`src/rtl/add_round_key_seq.sv`:
```
// Iterative AddRoundKey engine: a local bank of NR+1 round keys is XORed into an
// NB-column state, CPC columns per cycle, with valid/ready on both sides.
module add_round_key_seq #(
  parameter int NB  = 4,
  parameter int NR  = 10,
  parameter int CPC = 1
) (
  input  logic                    clk,
  input  logic                    rst,
  input  logic                    key_wr_en,
  input  logic [$clog2(NR+1)-1:0] key_wr_round,
  input  logic [$clog2(NB)-1:0]   key_wr_col,
  input  logic [31:0]             key_wr_data,
  input  logic                    in_valid,
  output logic                    in_ready,
  input  logic [$clog2(NR+1)-1:0] in_round,
  input  logic [32*NB-1:0]        in_state,
  output logic                    out_valid,
  input  logic                    out_ready,
  output logic [32*NB-1:0]        out_state,
  output logic                    out_err,
  output logic                    busy
);

  localparam int RW = $clog2(NR+1);
  localparam int CW = $clog2(NB);
  localparam logic [RW-1:0] NR_L     = RW'(NR);
  localparam logic [CW-1:0] COL_MAX  = CW'(NB-1);
  localparam logic [CW-1:0] LAST_COL = CW'(NB-CPC);
  localparam logic [CW-1:0] CPC_L    = CW'(CPC);

  if ((NB % CPC) != 0) begin : g_bad_cpc
    $error("add_round_key_seq: CPC must divide NB");
  end

  typedef enum logic [1:0] {
    ST_IDLE = 2'd0,
    ST_RUN  = 2'd1,
    ST_DONE = 2'd2
  } state_t;

  state_t             state_r;
  logic [CW-1:0]      col_r;
  logic [RW-1:0]      round_r;
  logic [32*NB-1:0]   work_r;
  logic [32*NB-1:0]   work_next_s;
  logic               out_valid_r;
  logic               out_err_r;
  logic               busy_r;
  logic               round_ok_s;
  logic [31:0]        key_bank_r [NR+1][NB];

  // An out-of-range round selects an all-zero key rather than a bank word.
  assign round_ok_s = (round_r <= NR_L);

  // Each column belongs to a fixed group; it is XORed only while col_r points at that group.
  for (genvar c = 0; c < NB; c++) begin : g_col
    localparam logic [CW-1:0] GRP_COL = CW'((c / CPC) * CPC);
    logic [31:0] key_col_s;
    assign key_col_s = round_ok_s ? key_bank_r[round_r][c] : 32'h0000_0000;
    assign work_next_s[32*c +: 32] = (col_r == GRP_COL) ? (work_r[32*c +: 32] ^ key_col_s)
                                                        : work_r[32*c +: 32];
  end

  // Key bank write port; reads see the pre-write value in the write cycle.
  always_ff @(posedge clk) begin
    if (rst) begin
      for (int r = 0; r <= NR; r++) begin
        for (int c = 0; c < NB; c++) begin
          key_bank_r[r][c] <= 32'h0000_0000;
        end
      end
    end else if (key_wr_en && (key_wr_round <= NR_L) && (key_wr_col <= COL_MAX)) begin
      key_bank_r[key_wr_round][key_wr_col] <= key_wr_data;
    end
  end

  // Input handshake: free in IDLE, or in DONE when the result leaves this cycle.
  always_comb begin
    case (state_r)
      ST_IDLE: in_ready = 1'b1;
      ST_DONE: in_ready = out_ready;
      default: in_ready = 1'b0;
    endcase
  end

  // Control FSM, column counter, working register and registered outputs.
  always_ff @(posedge clk) begin
    if (rst) begin
      state_r     <= ST_IDLE;
      col_r       <= {CW{1'b0}};
      round_r     <= {RW{1'b0}};
      work_r      <= {(32*NB){1'b0}};
      out_valid_r <= 1'b0;
      out_err_r   <= 1'b0;
      busy_r      <= 1'b0;
    end else begin
      case (state_r)
        ST_IDLE: begin
          if (in_valid) begin
            work_r  <= in_state;
            round_r <= in_round;
            col_r   <= {CW{1'b0}};
            busy_r  <= 1'b1;
            state_r <= ST_RUN;
          end
        end
        ST_RUN: begin
          work_r <= work_next_s;
          if (col_r == LAST_COL) begin
            out_valid_r <= 1'b1;
            out_err_r   <= ~round_ok_s;
            state_r     <= ST_DONE;
          end else begin
            col_r <= col_r + CPC_L;
          end
        end
        ST_DONE: begin
          if (out_ready) begin
            out_valid_r <= 1'b0;
            out_err_r   <= 1'b0;
            if (in_valid) begin
              work_r  <= in_state;
              round_r <= in_round;
              col_r   <= {CW{1'b0}};
              state_r <= ST_RUN;
            end else begin
              busy_r  <= 1'b0;
              state_r <= ST_IDLE;
            end
          end
        end
        default: begin
          state_r     <= ST_IDLE;
          out_valid_r <= 1'b0;
          out_err_r   <= 1'b0;
          busy_r      <= 1'b0;
        end
      endcase
    end
  end

  assign out_valid = out_valid_r;
  assign out_err   = out_err_r;
  assign out_state = work_r;
  assign busy      = busy_r;

endmodule

```
`config.mk`:
```
export PLATFORM = asap7
export DESIGN_NAME = add_round_key_seq
export DESIGN_NICKNAME = d
export VERILOG_FILES = /design/src/rtl/add_round_key_seq.sv
export SDC_FILE = /design/constraint.sdc
export NUM_CORES = 2
export LEC_CHECK = 0
export BUFFER_PORTS_ARGS = -buffer_cell BUFx2_ASAP7_75t_R
export CAP_MARGIN = 40
export CORE_UTILIZATION = 55
export CORNER = TC
export CTS_CLUSTER_DIAMETER = 30
export DETAILED_ROUTE_END_ITERATION = 10
export PLACE_DENSITY_LB_ADDON = 0.3
export SLEW_MARGIN = 20
export SYNTH_ARGS = -nofsm -noshare
export SYNTH_HDL_FRONTEND = slang
export SYNTH_SLANG_ARGS = --single-unit
```
`constraint.sdc`:
```
# times in ps, capacitances in fF
create_clock -name clk -period 305 [get_ports clk]
set_input_delay 15.25 -clock clk [delete_from_list [all_inputs] [get_ports clk]]
set_output_delay 15.25 -clock clk [all_outputs]
set_load 10 [all_outputs]
```
`asap7_excerpts/config.mk`:
```
# From asap7/config.mk (excerpt)
# A value set with ?= is a default, which the design's own settings replace.
export DONT_USE_CELLS          = *x1p*_ASAP7* *xp*_ASAP7*
export DONT_USE_CELLS          += SDF* ICG*
export MIN_ROUTING_LAYER       ?= M2
export MIN_CLK_ROUTING_LAYER   ?= M4
export MAX_ROUTING_LAYER       ?= M7
```
`asap7_excerpts/tech.lef`:
```
# From asap7/lef/asap7_tech_1x_201209.lef (excerpt)
LAYER M1
  TYPE ROUTING ;
  DIRECTION VERTICAL ;
  PITCH 0.036 ;
  WIDTH 0.018 ;
END M1
LAYER M2
  TYPE ROUTING ;
  DIRECTION HORIZONTAL ;
  WIDTH 0.018 ;
  PITCH 0.045 0.036 ;
END M2
LAYER M3
  TYPE ROUTING ;
  DIRECTION VERTICAL ;
  PITCH 0.036 ;
  WIDTH 0.018 ;
END M3
LAYER M4
  TYPE ROUTING ;
  DIRECTION HORIZONTAL ;
  PITCH 0.048 ;
  WIDTH 0.024 ;
END M4
LAYER M5
  TYPE ROUTING ;
  DIRECTION VERTICAL ;
  PITCH 0.048 ;
  WIDTH 0.024 ;
END M5
LAYER M6
  TYPE ROUTING ;
  DIRECTION HORIZONTAL ;
  PITCH 0.064 ;
  WIDTH 0.032 ;
END M6
LAYER M7
  TYPE ROUTING ;
  DIRECTION VERTICAL ;
  PITCH 0.064 ;
  WIDTH 0.032 ;
  TYPE ROUTING ;
  DIRECTION VERTICAL ;
END M7
# From asap7/lef/asap7sc7p5t_28_R_1x_220121a.lef (excerpt)
SITE asap7sc7p5t
  CLASS CORE ;
  SIZE 0.054 BY 0.270 ;
END asap7sc7p5t
```
`asap7_excerpts/setRC.tcl`:
```
# From asap7/setRC.tcl (excerpt)
# Resistance in kohm and capacitance in fF, per um of wire. Final timing uses extracted values instead.
set_layer_rc -layer M2 -resistance 4.62311E-02 -capacitance 1.84542E-01
set_layer_rc -layer M3 -resistance 3.63251E-02 -capacitance 1.53955E-01
set_layer_rc -layer M4 -resistance 2.03083E-02 -capacitance 1.89434E-01
set_layer_rc -layer M5 -resistance 1.93005E-02 -capacitance 1.71593E-01
set_layer_rc -layer M6 -resistance 1.18619E-02 -capacitance 1.76146E-01
set_layer_rc -layer M7 -resistance 1.25311E-02 -capacitance 1.47030E-01
set_wire_rc -signal -resistance 3.23151E-02 -capacitance 1.73323E-01
set_wire_rc -clock -resistance 5.13971E-02 -capacitance 1.44549E-01
```
`asap7_excerpts/cells.lib`:
```
/* An excerpt, not the whole library; the values are those that the flow read. Cells: for some kinds
   of gate, the type with the most total area after synthesis. Some cells of the worst setup path
   after synthesis are included. Delay tables are given for some arcs of that path, cut to the rows
   and columns near its slews and loads. Of an arc's conditions, only those that set its delay on
   the path are kept. The other tables are samples, cut to their first index points. All files have
   the units and conditions of the first. Other cells, attributes and tables are omitted. */
/* asap7/lib/NLDM/asap7sc7p5t_AO_RVT_TT_nldm_211120.lib.gz */
library (asap7sc7p5t_AO_RVT_TT_nldm_211120) {
  delay_model : table_lookup;
  capacitive_load_unit (1,ff);
  leakage_power_unit : "1pW";
  time_unit : "1ps";
  voltage_unit : "1V";
  nom_temperature : 25;
  nom_voltage : 0.7;
  operating_conditions (PVT_0P7V_25C) {
    process : 1;
    temperature : 25;
    voltage : 0.7;
  }
  lu_table_template (delay_template_7x7_x1) {
    variable_1 : input_net_transition;
    variable_2 : total_output_net_capacitance;
  }
  cell (AO32x1_ASAP7_75t_R) {
    area : 0.11664;
    leakage_power () {
      value : 118.948;
    }
    pin (Y) {
      direction : output;
      function : "(A1 * A2 * A3) + (B1 * B2)";
      timing () {
        related_pin : "A2";
        timing_sense : positive_unate;
        timing_type : combinational;
        when : "(A1 * A3 * B1 * !B2)";
        cell_rise (delay_template_7x7_x1) {
          index_1 ("20, 40");
          index_2 ("1.44, 2.88, 5.76");
          values ( \
            "29.9335, 36.4262, 48.2761", \
            "34.1626, 40.7163, 52.5915" \
          );
        }
      }
    }
    pin (A1) {
      direction : input;
      capacitance : 0.502399;
    }
    pin (A2) {
      direction : input;
      capacitance : 0.416872;
    }
    pin (A3) {
      direction : input;
      capacitance : 0.465327;
    }
    pin (B1) {
      direction : input;
      capacitance : 0.443051;
    }
    pin (B2) {
      direction : input;
      capacitance : 0.401133;
    }
  }
}
/* asap7/lib/NLDM/asap7sc7p5t_INVBUF_RVT_TT_nldm_220122.lib.gz */
library (asap7sc7p5t_INVBUF_RVT_TT_nldm_211120) {
  lu_table_template (delay_template_7x7_x1) {
    variable_1 : input_net_transition;
    variable_2 : total_output_net_capacitance;
  }
  cell (BUFx2_ASAP7_75t_R) {
    area : 0.0729;
    leakage_power () {
      value : 136.426;
    }
    pin (Y) {
      direction : output;
      function : "A";
    }
    pin (A) {
      direction : input;
      capacitance : 0.534279;
    }
  }
  cell (BUFx3_ASAP7_75t_R) {
    area : 0.08748;
    pin (Y) {
      direction : output;
      function : "A";
      timing () {
        related_pin : "A";
        timing_sense : positive_unate;
        timing_type : combinational;
        cell_fall (delay_template_7x7_x1) {
          index_1 ("5, 10, 20, 40");
          index_2 ("1.44, 2.88, 5.76");
          values ( \
            "16.6395, 18.8667, 22.6254", \
            "18.3329, 20.5664, 24.3236", \
            "22.0225, 24.2364, 27.9728", \
            "28.2286, 30.5576, 34.4179" \
          );
        }
      }
    }
    pin (A) {
      direction : input;
      capacitance : 0.62959;
    }
  }
  cell (BUFx4f_ASAP7_75t_R) {
    area : 0.11664;
    pin (Y) {
      direction : output;
      function : "A";
      timing () {
        related_pin : "A";
        timing_sense : positive_unate;
        timing_type : combinational;
        cell_fall (delay_template_7x7_x1) {
          index_1 ("10, 20");
          index_2 ("2.88, 5.76, 11.52, 23.04");
          values ( \
            "19.3682, 22.2991, 27.5197, 37.2111", \
            "22.941, 25.9408, 31.1485, 40.7929" \
          );
        }
      }
    }
    pin (A) {
      direction : input;
      capacitance : 1.00419;
    }
  }
  cell (BUFx6f_ASAP7_75t_R) {
    area : 0.1458;
    pin (Y) {
      direction : output;
      function : "A";
      timing () {
        related_pin : "A";
        timing_sense : positive_unate;
        timing_type : combinational;
        cell_fall (delay_template_7x7_x1) {
          index_1 ("20, 40");
          index_2 ("5.76, 11.52");
          values ( \
            "23.4789, 27.2467", \
            "29.6023, 33.501" \
          );
        }
      }
    }
    pin (A) {
      direction : input;
      capacitance : 1.20287;
    }
  }
}
/* asap7/lib/NLDM/asap7sc7p5t_OA_RVT_TT_nldm_211120.lib.gz */
library (asap7sc7p5t_OA_RVT_TT_nldm_211120) {
  cell (OA21x2_ASAP7_75t_R) {
    area : 0.10206;
    leakage_power () {
      value : 177.822;
    }
    pin (Y) {
      direction : output;
      function : "(A1 * B) + (A2 * B)";
    }
    pin (A1) {
      direction : input;
      capacitance : 0.554684;
    }
    pin (A2) {
      direction : input;
      capacitance : 0.584891;
    }
    pin (B) {
      direction : input;
      capacitance : 0.572654;
    }
  }
}
/* asap7/lib/NLDM/asap7sc7p5t_SEQ_RVT_TT_nldm_220123.lib */
library (asap7sc7p5t_SEQ_RVT_TT_nldm_220123) {
  lu_table_template (delay_template_7x7) {
    variable_1 : input_net_transition;
    variable_2 : total_output_net_capacitance;
  }
  power_lut_template (passive_power_template_7x1) {
    variable_1 : input_transition_time;
  }
  cell (DFFHQNx1_ASAP7_75t_R) {
    area : 0.2916;
    leakage_power () {
      value : 229.737;
    }
    pin (QN) {
      direction : output;
      function : "IQN";
      timing () {
        related_pin : "CLK";
        timing_sense : non_unate;
        timing_type : rising_edge;
        cell_fall (delay_template_7x7) {
          index_1 ("5, 10");
          index_2 ("2.88, 5.76");
          values ( \
            "58.9449, 71.3712", \
            "60.6831, 73.1098" \
          );
        }
      }
    }
    pin (CLK) {
      direction : input;
      capacitance : 0.474736;
      internal_power () {
        when : "(!D * !QN)";
        fall_power (passive_power_template_7x1) {
          index_1 ("5, 10, 20");
          values ( \
            "0.573837, 0.570405, 0.564506" \
          );
        }
      }
    }
    pin (D) {
      direction : input;
      capacitance : 0.558822;
    }
    ff (IQN,IQNN) {
      clocked_on : "CLK";
      next_state : "!D";
    }
  }
}
/* asap7/lib/NLDM/asap7sc7p5t_SIMPLE_RVT_TT_nldm_211120.lib.gz */
library (asap7sc7p5t_SIMPLE_RVT_TT_nldm_211120) {
  lu_table_template (delay_template_7x7_x1) {
    variable_1 : input_net_transition;
    variable_2 : total_output_net_capacitance;
  }
  cell (AND2x2_ASAP7_75t_R) {
    area : 0.08748;
    pin (Y) {
      direction : output;
      function : "(A * B)";
      timing () {
        related_pin : "B";
        timing_sense : positive_unate;
        timing_type : combinational;
        cell_fall (delay_template_7x7_x1) {
          index_1 ("10, 20, 40");
          index_2 ("1.44, 2.88");
          values ( \
            "20.6979, 23.8095", \
            "24.3725, 27.4639", \
            "30.8326, 34.0313" \
          );
        }
      }
    }
    pin (A) {
      direction : input;
      capacitance : 0.483326;
    }
    pin (B) {
      direction : input;
      capacitance : 0.526322;
    }
  }
  cell (OR4x1_ASAP7_75t_R) {
    area : 0.10206;
    pin (Y) {
      direction : output;
      function : "(A) + (B) + (C) + (D)";
      timing () {
        related_pin : "D";
        timing_sense : positive_unate;
        timing_type : combinational;
        cell_rise (delay_template_7x7_x1) {
          index_1 ("10, 20");
          index_2 ("0.72, 1.44");
          values ( \
            "16.5673, 19.7253", \
            "19.8108, 22.9483" \
          );
        }
      }
    }
    pin (A) {
      direction : input;
      capacitance : 0.596175;
    }
    pin (B) {
      direction : input;
      capacitance : 0.551855;
    }
    pin (C) {
      direction : input;
      capacitance : 0.547777;
    }
    pin (D) {
      direction : input;
      capacitance : 0.567232;
    }
  }
}
```
### After elaboration in Yosys (flattened, before gate mapping)

Memories as Yosys holds them, arrays and structs flattened. A register that Yosys moved wholly into a read port is not among the register bits.
Cells that the tools add are included.

| storage, ports and cells | value |
|---|---|
| register bits | 139 |
| RAM bits | 1408 |
| bits of input ports | 175 |
| memories | 1 |

| cells by class | value |
|---|---|
| $add $sub $neg | 1 |
| order comparisons | 4 |
| eq/ne operators | 13 |
| muxes and demuxes | 45 |
| bitwise gates (word level) | 8 |
| reductions and logical operators | 16 |

Memory list:

| memory | words | width | read ports | clocked after Yosys merged registers in | wr ports | RTL line | source |
|---|---|---|---|---|---|---|---|
| key_bank_r | 11 | 128 | 1 | 1 | 11 | 51 | `logic [31:0] key_bank_r [NR+1][NB];` |

Operators with widths:

| cell | count |
|---|---|
| $mux 128 | 5 |
| $pmux 128 s3 | 1 |
| $mux 32 | 9 |
| $reduce_or 128->1 | 1 |
| $xor 32x32->32 | 4 |
| $demux 32 s2 | 1 |
| $reduce_and 3->1 | 7 |
| $mux 4 | 5 |
| $ne 2x2->1 const B | 8 |
| $mux 2 | 6 |
| $pmux 2 s3 | 2 |
| $mux 1 | 11 |
| $pmux 1 s3 | 3 |
| $le 4x4->1 const B | 2 |
| $pmux 4 s2 | 1 |
| $eq 2x2->1 const B | 3 |
| $eq 2x1->1 const B | 2 |
| $logic_not 2->1 | 2 |
| $reduce_and 4->1 | 1 |
| $ge 3x3->1 const B | 1 |
| $lt 3x1->1 const B | 1 |
| $not 1->1 | 3 |
| $not 2->3 | 1 |
| $reduce_bool 3->1 | 1 |
| 5 further kinds | 6 |

### Logic depth before layout (Yosys ltp)

| depth | value |
|---|---|
| word-level depth | 8 |
| gate-level depth with buffers | 10 |

### Worst setup path after synthesis

No wires, ideal clock.

| timing | value |
|---|---|
| path type | reg-to-reg |
| from | reg (tool-made name) |
| to | reg work_r[92], in the netlist out_state[92] |
| arrival time | 287.8 ps |
| slack | -0.9 ps |
| stages on the path, launching flop included | 10 |
| path buffers | 3 |
| clock period less this slack | 305.9 ps |
| cells stage by stage | DFFHQNx1 -> BUFx6f -> BUFx4f -> BUFx3 -> AND2x2 -> AO21x1 -> AOI22x1 -> AO32x1 -> AND5x1 -> OR4x1 |

RTL lines:

| what | RTL line | source |
|---|---|---|
| to (signal assigned) | 93 | `work_r <= {(32*NB){1'b0}};` |
| to (signal assigned) | 101 | `work_r <= in_state;` |
| to (signal assigned) | 109 | `work_r <= work_next_s;` |
| to (decl) | 45 | `logic [32*NB-1:0] work_r;` |

### The excerpt's cells in the synthesized netlist

Instances and area:

| cell type | count | area (um^2) |
|---|---|---|
| DFFHQNx1 | 1551 | 452.272 |
| OA21x2 | 1348 | 137.577 |
| BUFx2 | 720 | 52.488 |
| AO32x1 | 443 | 51.672 |
| AND2x2 | 440 | 38.491 |
| BUFx3 | 129 | 11.285 |
| OR4x1 | 96 | 9.798 |
| BUFx6f | 65 | 9.477 |
| BUFx4f | 14 | 1.633 |
| other types (24) | 3758 | 373.350 |
| all cells | 8564 | 1138.042 |

### Worst setup path after synthesis, arc by arc

No wires, ideal clock.

| launch | value |
|---|---|
| path type | reg-to-reg |
| clock arrival at the launching flip-flop | 0.0 ps |

Arcs:

| cell type | arc | edge in and out | input slew (ps) | fanout | load (fF) | cell delay (ps) |
|---|---|---|---|---|---|---|
| DFFHQNx1 | CLK to QN | rise to fall | 0.0 | 3 | 3.50 | 59.9 |
| BUFx6f | A to Y | fall to fall | 38.9 | 10 | 7.70 | 30.6 |
| BUFx4f | A to Y | fall to fall | 14.4 | 10 | 6.30 | 24.4 |
| BUFx3 | A to Y | fall to fall | 15.2 | 10 | 5.26 | 25.6 |
| AND2x2 | B to Y | fall to fall | 16.5 | 1 | 0.57 | 21.2 |
| AO21x1 | B to Y | fall to fall | 7.4 | 1 | 1.21 | 23.5 |
| AOI22x1 | A2 to Y | fall to rise | 13.3 | 1 | 0.42 | 12.6 |
| AO32x1 | A2 to Y | rise to rise | 22.1 | 2 | 1.47 | 30.5 |
| AND5x1 | E to Y | rise to rise | 20.1 | 1 | 0.55 | 42.0 |
| OR4x1 | D to Y | rise to rise | 15.5 | 1 | 0.56 | 17.7 |

| at the end point | value |
|---|---|
| arrival time | 287.8 ps |
| required time | 287.0 ps |
| slack | -0.9 ps |

==> metrics <==
R2R Path End=out_state[111]$_SDFFE_PP0P_; number of max-cap violations=0; Avg Cell Area, Syn=about 0.13 um^2; routability cong.=0.611; unrepaired setup endpoints after global routing=true; M3 Track Usage GR=0.332; post-route antenna net violation count=0; CTS tree=done; element type at the critical path end=flip-flop; Ys Warns=3; status=finished with violations; fin worst setup slack=-83.5 ps; GR Overflow Total=0; multi-input logic area=580 um^2; Cell Pwr Density=roughly 12000 nW/um^2; Placed Cells=8969; register area=roughly 450 um^2; final hold vios=0; clk root buf=BUFx16f; CP required=394 ps; hold path depth=2; Most used DFF post-synth=DFFHQNx1; Critical Path AT=478 ps; drt first pass iters=6; syn nets=8739; worst slew pin tran=415 ps; fin crit period=388 ps; Max Slew Vio Count=85; global-route wire length before repair=46500 um; Final nets=9409; ANT cells=0; flop2flop setup slack=-83 ps; crit start category=flip-flop; final-layout fill cell count=9438; Place WS=-55.2 ps; Detailed Place HPWL=20900 um; overall die width=47.5 um; Cells after Synth=about 8600; failing checks=slew limit, setup timing; fin cells=slightly below 10000; gr busiest metal=M2; DR iter-0 viols=roughly 2500; GRT M4 Usage=0.0494; Core Util, Final=0.617; vias in the first global route=approximately 76000; std cell rows=168; die area=approximately 2300 um^2; Die H=roughly 47 um; largest net degree at the start of global routing=133; gr usage total=0.164; Worst Hold Launch=key_wr_data[1]; CTS buffer count=84; clock tree buffer depth=3; clock skew after layout=around 12 ps; area delta synth->final=11.7%; Post-Syn Area=roughly 1100 um^2; M2 GRT Util=0.382; IO buf count=around 310; Worst Setup Path Type=reg2reg; async set or reset register ratio after synthesis=0; total power=between 10000 and 15000 uW; Routed WL per cell=3.30 um; Skew-Pair Late Insertion Delay=105 ps; Final Setup Violations=~130; total wire length=~32000 um; P_leak=1.37 uW; sequential share of the synthesized area=0.397; Hold EP=key_bank_r[1][1]$_SDFFCE_PN0P_; clk slew on worst S/H paths=18 ps; fraction of the cycle the final worst path needs=1.27; # IOs=307; starting density of the core=0.552; worst hold-check path type=in2reg; drc violations=0; drt via density=9.16; Max VDD drop=about 7700 uV; Yosys reg bits=1551; R2R cell count=8; core area=2060 um^2; fmax=2570 MHz; share of cells above drive strength 1=0.396; CTS H-tree depth=3; Yosys cell types=33; Crit Path Max Fanout=92; detailed-route via count=89060; CTS Sinks=1551; Slew headroom=-0.298
critical path, stage by stage (launching register included):
cell and delay, ps:
DFFHQNx3 78, BUFx6f 32, BUFx24 34, AND2x4 57, AO21x1 25, OAI21x1 12, OA21x2 28, AND3x1 28
OAI22x1 12
layer usage:
metal  wire length [um]  vias up
M4                 5070      788
M6                    3        0
M3                15400     7572
M7                    0        -
M2                10400    48986
M5                 1130        4
M1                    -    31710
report_power, final:
group	switching, uW	internal (uW)	leakage [uW]
clock network	2260	3430	0.0774
registers	109	6180	0.340
logic	1590	1100	0.956
flip-flops by register name (all words and copies together), names as in the netlist, named ones only:
name        flops
out_valid       1
key_bank_r   1408
state_r         2
col_r           2
out_state     128
round_r         4
busy            1
out_err         1
per-stage QoR:
stage                     hold slack (ps)  cell area (um^2)  TNS, ps
after floorplan                      23.4              1140    -20.4
after global placement               57.5              1170    -5107
after detailed placement             58.0              1170    -5386
after CTS                           0.200              1270    -5201
after global routing                 4.06              1270    -6961
final                                4.88              1270    -6640
cell type report:
| class | instances | area share |
|---|---|---|
| multi-input cells | 5534 | 0.457 |
| clock buffers | 135 | 0.0366 |
| flip-flops and latches | 1551 | 0.356 |
| well taps | 421 | 0.00966 |
| repair buffers | 1569 | 0.121 |
| clock inverters | 18 | 0.00227 |
| inverters | 494 | 0.0172 |
placed cells by master (no fill, tap or decap), types with 10 or more instances in the layout:
master / instances
AND3x1: 174
INVx1: 490
BUFx3: 317
NOR3x1: 64
NOR2x1: 102
NAND2x2: 36
OA21x2: 1348
NAND2x1: 365
OA211x2: 98
BUFx6f: 291
AO32x1: 420
BUFx16f: 10
AND2x2: 421
INVx3: 10
BUFx12f: 27
OAI22x1: 31
AOI21x1: 34
BUFx10: 44
BUFx4f: 20
AO21x1: 553
OAI21x1: 1156
OR3x1: 288
AND5x1: 96
BUFx2: 894
OR4x1: 96
BUFx24: 100
AOI22x1: 196
AO32x2: 23
AND2x4: 22
DFFHQNx1: 1548
kinds of logic (layout without fill, tap and decap cells):
family,count (synthesis),count (layout),synth area share
compound gates,3865,3865,0.371
buf+inv,1479,2216,0.0940
simple gates,1669,1669,0.138
flops,1551,1551,0.397
worst max-delay path by stage:
stage	from	end	slack, ps	depth (start not counted)
after floorplan	flip-flop	out_state[92]$_SDFFE_PP0P_	-0.6	9
after global placement	flip-flop	out_state[6]$_SDFFE_PP0P_	-53	9
after detailed placement	flip-flop	out_state[1]$_SDFFE_PP0P_	-55	9
after CTS	flip-flop	out_state[35]$_SDFFE_PP0P_	-52	9
after global routing	flip-flop	out_state[102]$_SDFFE_PP0P_	-82	8
final	flip-flop	out_state[111]$_SDFFE_PP0P_	-83	8
cells in the mapped netlist, drive strengths merged, types with 175 or more instances:
master	number	area, um^2
NAND2	401	37.1
INV	494	21.7
OR3	288	25.2
BUF	985	85.3
AND2	443	38.9
AO32	443	51.7
AOI22	196	28.6
AO21	556	48.6
OAI21	1156	135
DFFHQN	1551	452
AND3	175	15.3
OA21	1348	138
repair_timing:
action,4_1_cts,5_1_grt
pin swaps,17,23
gates resized for setup,94,37
setup buffers,7,2
endpoints found under the setup margin,129,128
hold buffers,583,0
hold endpoints to repair,935,0
gates cloned,5,2
Note: power is estimated with default switching activity, not from simulation.
